### config.mk
export PLATFORM = asap7
export DESIGN_NAME = branch_predictor
export DESIGN_NICKNAME = d
export VERILOG_FILES = /design/src/rtl/branch_predictor.sv
export SDC_FILE = /design/constraint.sdc
export NUM_CORES = 2
export LEC_CHECK = 0
export BUFFER_PORTS_ARGS = -buffer_cell BUFx4_ASAP7_75t_R
export CAP_MARGIN = 25
export CORE_MARGIN = 1
export CORE_UTILIZATION = 35
export CORNER = BC
export DETAILED_ROUTE_END_ITERATION = 10
export SLEW_MARGIN = 15
export SYNTH_ARGS = -nofsm -noshare
export SYNTH_HDL_FRONTEND = slang
export SYNTH_SLANG_ARGS = --single-unit
### constraint.sdc
# times in ps, capacitances in fF
create_clock -name clk -period 1975 [get_ports clk]
set_input_delay 98.75 -clock clk [delete_from_list [all_inputs] [get_ports clk]]
set_output_delay 98.75 -clock clk [all_outputs]
set_load 10 [all_outputs]
### src/rtl/branch_predictor.sv
// Gshare branch predictor: a PHT of 2-bit counters indexed by pc XOR speculative history.
// Predictions are recorded in a small FIFO and resolved in order by the branch unit.
// A mispredicted commit restores the speculative history from the architectural history
// and flushes the FIFO.
module branch_predictor #(
  parameter int PATTERN_WIDTH  = 8,
  parameter int INST_MEM_WIDTH = 14,
  parameter int N_B_ENTRY      = 4
) (
  input  logic                      clk,
  input  logic                      reset,
  input  logic                      fetch_b,
  input  logic [INST_MEM_WIDTH-1:0] pc,
  input  logic [INST_MEM_WIDTH-1:0] target,
  output logic                      fetch_ready,
  output logic                      prediction,
  output logic [PATTERN_WIDTH-1:0]  pattern_out,
  output logic [INST_MEM_WIDTH-1:0] addr_on_failure_out,
  output logic [INST_MEM_WIDTH-1:0] next_pc,
  input  logic                      commit_b,
  input  logic                      commit_failure,
  input  logic [PATTERN_WIDTH-1:0]  commit_pattern
);

  localparam int CNT_W = $clog2(N_B_ENTRY) + 1;
  localparam int PTR_W = (N_B_ENTRY > 1) ? $clog2(N_B_ENTRY) : 1;
  localparam int PHT_N = 2 ** PATTERN_WIDTH;
  localparam logic [CNT_W-1:0]          CNT_FULL = CNT_W'(N_B_ENTRY);
  localparam logic [PTR_W-1:0]          PTR_LAST = PTR_W'(N_B_ENTRY - 1);
  localparam logic [INST_MEM_WIDTH-1:0] PC_STEP  = INST_MEM_WIDTH'(1);

  logic [1:0]               pht [PHT_N];
  logic [PATTERN_WIDTH-1:0] spec_ghr;
  logic [PATTERN_WIDTH-1:0] arch_ghr;
  logic [CNT_W-1:0]         count;
  logic [N_B_ENTRY-1:0]     fifo;
  logic [PTR_W-1:0]         head;
  logic [PTR_W-1:0]         tail;

  logic [PATTERN_WIDTH-1:0]  index;
  logic [INST_MEM_WIDTH-1:0] pc_plus1;
  logic                      accept;
  logic                      commit;
  logic                      actual;
  logic [PATTERN_WIDTH-1:0]  arch_next;

  // Saturating 2-bit counter step toward taken (up=1) or not-taken (up=0).
  function automatic logic [1:0] sat_update(input logic [1:0] c, input logic up);
    if (up) return (c == 2'd3) ? 2'd3 : c + 2'd1;
    else    return (c == 2'd0) ? 2'd0 : c - 2'd1;
  endfunction

  // Circular pointer advance for a depth that need not be a power of two.
  function automatic logic [PTR_W-1:0] inc_ptr(input logic [PTR_W-1:0] p);
    return (p == PTR_LAST) ? '0 : p + 1'b1;
  endfunction

  // Lookup, address selection and handshake decode; all read registered state only.
  always_comb begin
    index               = pc[PATTERN_WIDTH-1:0] ^ spec_ghr;
    pattern_out         = index;
    prediction          = pht[index][1];
    pc_plus1            = pc + PC_STEP;
    next_pc             = prediction ? target : pc_plus1;
    addr_on_failure_out = prediction ? pc_plus1 : target;
    fetch_ready         = (count < CNT_FULL) || commit_b;
    accept              = fetch_b && fetch_ready;
    commit              = commit_b && (count != '0);
    actual              = fifo[head] ^ commit_failure;
    arch_next           = {arch_ghr[PATTERN_WIDTH-2:0], actual};
  end

  // Control state: histories, PHT counters, FIFO occupancy and pointers.
  always_ff @(posedge clk or posedge reset) begin
    if (reset) begin
      spec_ghr <= '0;
      arch_ghr <= '0;
      count    <= '0;
      head     <= '0;
      tail     <= '0;
      for (int i = 0; i < PHT_N; i++) pht[i] <= 2'b01;
    end else begin
      if (commit) begin
        arch_ghr            <= arch_next;
        pht[commit_pattern] <= sat_update(pht[commit_pattern], actual);
        head                <= inc_ptr(head);
      end
      if (commit && commit_failure) begin
        // Misprediction: resteer history and drop every younger prediction.
        spec_ghr <= arch_next;
        count    <= '0;
        head     <= '0;
        tail     <= '0;
      end else begin
        if (accept) begin
          spec_ghr <= {spec_ghr[PATTERN_WIDTH-2:0], prediction};
          tail     <= inc_ptr(tail);
        end
        case ({accept, commit})
          2'b10:   count <= count + 1'b1;
          2'b01:   count <= count - 1'b1;
          default: count <= count;
        endcase
      end
    end
  end

  // Prediction bit storage; validity is tracked by count, so no reset is needed.
  always_ff @(posedge clk) begin
    if (accept && !(commit && commit_failure)) fifo[tail] <= prediction;
  end

endmodule

### Word-level counts from Yosys, hierarchy flattened

Cells that the tools add are included.

* $add $sub $neg: 7
* $mul: 0
* divide/modulo/power cells: 0
* order comparisons: 7
* equality and inequality tests: 5
* shifts and indexed selects: 0
* muxes and demuxes: 30
* bitwise logic cells: 4
* reductions and logical operators: 13

Operators by type and width (count)
* $bwmux 512: 1
* $bmux 2 s8: 2
* $mux 2: 15
* $mux 14: 2
* $ge 9x9->1 const B: 2
* $not 8->9: 2
* $demux 2 s8: 1
* $mux 8: 2
* $add 14x1->14 const B: 1
* $lt 9x1->1 const B: 1
* $eq 2x2->1 const B: 4
* $xor 8x8->8: 1
* $add 2x1->2 const B: 3
* $logic_and 1x1->1: 6
* $lt 2x3->1 const B: 2
* $pmux 3 s2: 1
* $reduce_bool 3->1: 2
* $bwmux 4: 1
* $reduce_bool 2->1: 2
* $add 3x1->3 const B: 1
* $lt 3x3->1 const B: 1
* $mux 3: 1
* $sub 3x1->3 const B: 1
* $bmux 1 s2: 1
* other kinds (9): 10

* register bits after elaboration: 538
* bits in latches: 0
* memory bits (writable): 0
* ROM bits: 0
* bits of input ports: 41
* output and inout port bits: 38
* logic and storage cells: 328
* memories kept: 0

### Longest topological paths before layout

* word-level depth: 9
* gate-level depth with buffers: 14

### Worst setup path before layout

OpenSTA, ideal clock, no wires.

* path kind: input-to-output
* from: input port pc[3]
* to: output port addr_on_failure_out[10]
* data arrival time: 401.7 ps
* setup slack: 1474.6 ps
* cell stages on the path: 12
* buffers on the path: 3
* cells stage by stage: XOR2x2 -> INVx1 -> OR2x2 -> BUFx2 -> OA33x2 -> AO21x1 -> AND3x1 -> OR4x1 -> BUFx2 -> BUFx2 -> AND4x1 -> AO21x1

* longest elaborated chain between the ends: 6

Ends and longest elaborated chain
* start, declared: line 13 `input logic [INST_MEM_WIDTH-1:0] pc,`
* $xor 8x8->8: line 60 `index = pc[PATTERN_WIDTH-1:0] ^ spec_ghr;`
* via pattern_out[3]: line 17 `output logic [PATTERN_WIDTH-1:0] pattern_out,`
* $not 8->9 (implied by the code): line 62 `prediction = pht[index][1];`
* $bmux 2 s8: line 62
* $mux 2 (implied by the code) (2 in a row): line 62
* $mux 14: line 65 `addr_on_failure_out = prediction ? pc_plus1 : target;`
* end, declared: line 18 `output logic [INST_MEM_WIDTH-1:0] addr_on_failure_out,`

The timed path passes the listed nets, and every way through them passes these cells. The select of a mux whose other input is x is not followed.

### Worst setup path in the final report

* from: register spec_ghr[0]
* to: output port addr_on_failure_out[5]

* longest elaborated chain between the ends: 6

Ends and longest elaborated chain
* start, declared: line 33 `logic [PATTERN_WIDTH-1:0] spec_ghr;`
* start signal, assigned: line 90 `spec_ghr <= arch_next;`
* start signal, assigned: line 96 `spec_ghr <= {spec_ghr[PATTERN_WIDTH-2:0], prediction};`
* $xor 8x8->8: line 60
* $not 8->9 (implied by the code): line 62
* $bmux 2 s8: line 62
* $mux 2 (implied by the code) (2 in a row): line 62
* $mux 14: line 65

Every way passes these cells. The select of a mux whose other input is x is not followed.

==> results.py <==
metrics = {
    "worst_setup_path": {
        "regToRegSetupSlack_ps": 1228,
        "cp_slowest_stage_delay_ps": 119,
        "rr_startpoint": "spec_ghr[0]",
        "crit_required_ps": 1876,
        "r2r_cells": 11,
        "cp_max_fo": 60,
        "path_class": "reg -> out",
        "cp_data_arrival_time_ps": 852,
        "worstPathCellList": "XOR2x2 -> INVx3 -> BUFx16f -> BUFx3 -> OA211x2 -> OA33x2 -> OA211x2 -> AO21x1 -> OR5x1 -> NAND3x1 -> AO21x1 -> BUFx4",
        "cp_slowest_cell": "NAND3x1",
        "start_kind": "flip-flop",
        "worstReg2RegEnd": "spec_ghr[0]",
        "end_kind": "output pin",
    },
    "hold_path": {
        "worstHoldStart": "arch_ghr[6]",
        "min_path_cells": 1,
        "min_path_type": "reg -> reg",
        "holdPathEnd": "spec_ghr[7]",
    },
    "final_layout": {
        "final_cell_mix": "NAND2x1 (901), DFFASRHQNx1 (534), TIEHIx1 (534)",
        "drive_gt1_share_pct": 34.7,
        "antennaDiodeCount": 0,
        "finalNonFillerCells": 4424,
        "final_nets": 4096,
        "syn_to_final_growth_pct": 7.47,
        "layout_commonest_cell": "NAND2x1",
        "finalInstanceArea_um2": 527,
    },
    "logic_synthesis": {
        "synthArstFlopShare_pct": 99.3,
        "ys_types": 37,
        "synth_compound_area_share_pct": 26.2,
        "synth_comb_area_leader": "compound AO/OA/AOI/OAI gates",
        "synth_seq_area_share_pct": 41.5,
        "yosysWarnings": 1,
        "avgSynthCellArea_um2": 0.134,
        "synth_top_area_share_pct": 41.3,
        "yosys-top-cells-area": "DFFASRHQNx1 (41%), NAND2x1 (16%), OA21x2 (11%)",
        "synthSimpleGateAreaFrac_pct": 23.5,
        "yosys.area.top_type": "DFFASRHQNx1",
        "synth-main-ff-cell": "DFFASRHQNx1",
        "synthAdderAreaFrac_pct": 0.0952,
        "synthCells": 3659,
        "synth_seq_cells": 538,
        "syn_area_um2": 490,
        "yosys.area_share.xor_xnor_pct": 0.785,
    },
    "clock_tree": {
        "clk_pin_slew_ps": 14,
        "postCtsSetupBuffers": 0,
        "insertion_delay_ps": 85,
        "numCtsBuffers": 30,
        "cts.sinks": 538,
        "cts-resized-gates": 0,
        "cts-hold-fix-buffers": 0,
        "clockRootBuffer": "BUFx8",
        "ctsLongestPathBuffers": 3,
        "cts_tree": "built",
        "ctsHtreeMaxLevel": 1,
    },
    "detailed_routing": {
        "vias": 36832,
        "wirelength_um": 13200,
        "wl_m4_um": 1350,
        "drc": 0,
        "post_drt_wl_per_cell_um": 2.99,
        "drtIter0Drc": 1279,
        "dr.pass1.iters": 4,
        "via_per_inst": 8.33,
        "dr_wl_m3_um": 6420,
        "antenna_left": 0,
        "wl_m2_um": 5270,
    },
    "place": {
        "place_hpwl_um": 8000,
        "dp_cells": 4365,
        "portBuffers": 78,
        "place_ws_ps": 1084,
        "placedInstanceArea_um2": 513,
        "gp_congestion": 0.567,
    },
    "pwr": {
        "p_leak_nw": 316,
        "powerDensity_mw_per_mm2": 3090,
        "ir_drop_uv": 3560,
        "total_power_mw": 1.63,
    },
    "floorplan": {
        "die-area_mm2": 0.00155,
        "num_rows": 138,
        "core_area_mm2": 0.00139,
        "die_y_um": 39.4,
        "die_w_um": 39.4,
        "ios": 79,
        "initial_core_util_pct": 35.2,
    },
    "sta": {
        "finClkSkew_ps": 12.7,
        "max_freq_mhz": 1050,
        "fin_setup_tns_ps": 0,
        "setup_viol": 0,
        "min_period_over_period_pct": 48.2,
        "fin_ws_ps": 1024,
        "worst_slew_pin_slew_ps": 321,
        "finalHoldViolCount": 0,
        "rsz0062_at_grt": "no",
        "final_max_slew_viol_count": 5,
        "post-route-min-period_ps": 951,
        "max-slew-margin-rel_pct": -0.250,
    },
    "status": {
        "run_status": "complete, but fails checks",
        "violations": "max-slew violations",
    },
    "global_route": {
        "grt_max_degree": 140,
        "grt_pass1_wl_um": 19100,
        "grt_pass1_vias": 30463,
        "grt_overflow": 0,
        "grt_usage_pct": 9.75,
    },
    "run": {
        "drv_cap": 0,
    },
}
==> stage by stage <==
stage | utilization, % | hold WS, ps
6_report | 37.8 | 40.1
5_1_grt | 37.8 | 40.2
4_1_cts | 37.8 | 39.4
3_5_place_dp | 36.8 | 40.0
3_3_place_gp | 36.6 | 40.3
2_1_floorplan | - | 38.5
==> critical path, delay by kind of cell, from the launching register on <==
family,cells,cell delay (ps)
xor+xnor,1,59
flops,1,47
simple gates,2,204
buf+inv,4,179
compound gates,5,158
==> area by class of cell <==
type | count | area [um^2]
Clock buffer | 41 | 11.4
Clock inverter | 15 | 1.81
Fill cell | 6806 | 866
Inverter | 329 | 14.5
Multi-Input combinational cell | 2506 | 248
Sequential cell | 538 | 204
Tap cell | 346 | 10.1
Tie cell | 534 | 23.4
Timing Repair Buffer | 115 | 14.3
==> cell usage after synthesis, types with 9 or more instances <==
cell type    count
AND2x2          39
AND3x1          50
AND4x1          40
AO21x1         159
AO221x1         11
AOI21x1          9
BUFx2          192
BUFx3           46
BUFx4f          17
BUFx6f          30
DFFASRHQNx1    534
INVx1          325
NAND2x1        901
NOR2x1          21
OA211x2        383
OA21x2         518
OA33x2          82
OAI21x1         10
OR2x2          191
OR3x1           26
OR4x1           27
XNOR2x2         12
XOR2x2          12
==> how the worst max path moves through the flow <==
| stage | cells past startpoint | slack (ps) | end | startpoint |
|---|---|---|---|---|
| 6_report | 12 | 1024 | addr_on_failure_out[5] | spec_ghr[0] |
| 5_1_grt | 12 | 1012 | addr_on_failure_out[8] | spec_ghr[0] |
| 4_1_cts | 11 | 1063 | addr_on_failure_out[2] | spec_ghr[0] |
| 3_5_place_dp | 12 | 1084 | addr_on_failure_out[2] | pc[0] |
| 3_3_place_gp | 12 | 1092 | addr_on_failure_out[5] | pc[0] |
| 2_1_floorplan | 1 | 209 | pht[0] | reset |
==> sequential cells by signal, indices dropped and copies added (netlist names) <==
signal,flops
head,2
count,3
spec_ghr,8
pht,512
tail,2
arch_ghr,7
fifo,4
==> layer usage <==
metal  GRT usage [%]  part of all wire (%)  up-vias
M5             0.997                   1.4        0
M6                 0                     0        0
M7                 0                     0        -
M2              25.2                    40    21551
M3              19.7                    49     2476
M4              1.68                    10      104
M1                 -                     -    12701
==> where the power goes <==
part           total (mW)  internal [mW]  switching (mW)
clock network       0.329          0.170           0.159
registers           0.480          0.432          0.0476
logic               0.817          0.329           0.488
total                1.63          0.930           0.695
==> kinds of logic (layout without fill, tap and decap cells) <==
kind of cell | Yosys count | in the layout
compound gates | 1179 | 1179
xor+xnor | 24 | 24
fa+ha+maj | 3 | 3
buf+inv | 614 | 500
flops | 538 | 538
other cells | 1 | 534
simple gates | 1300 | 1300
(Power assumes the default switching activity.)
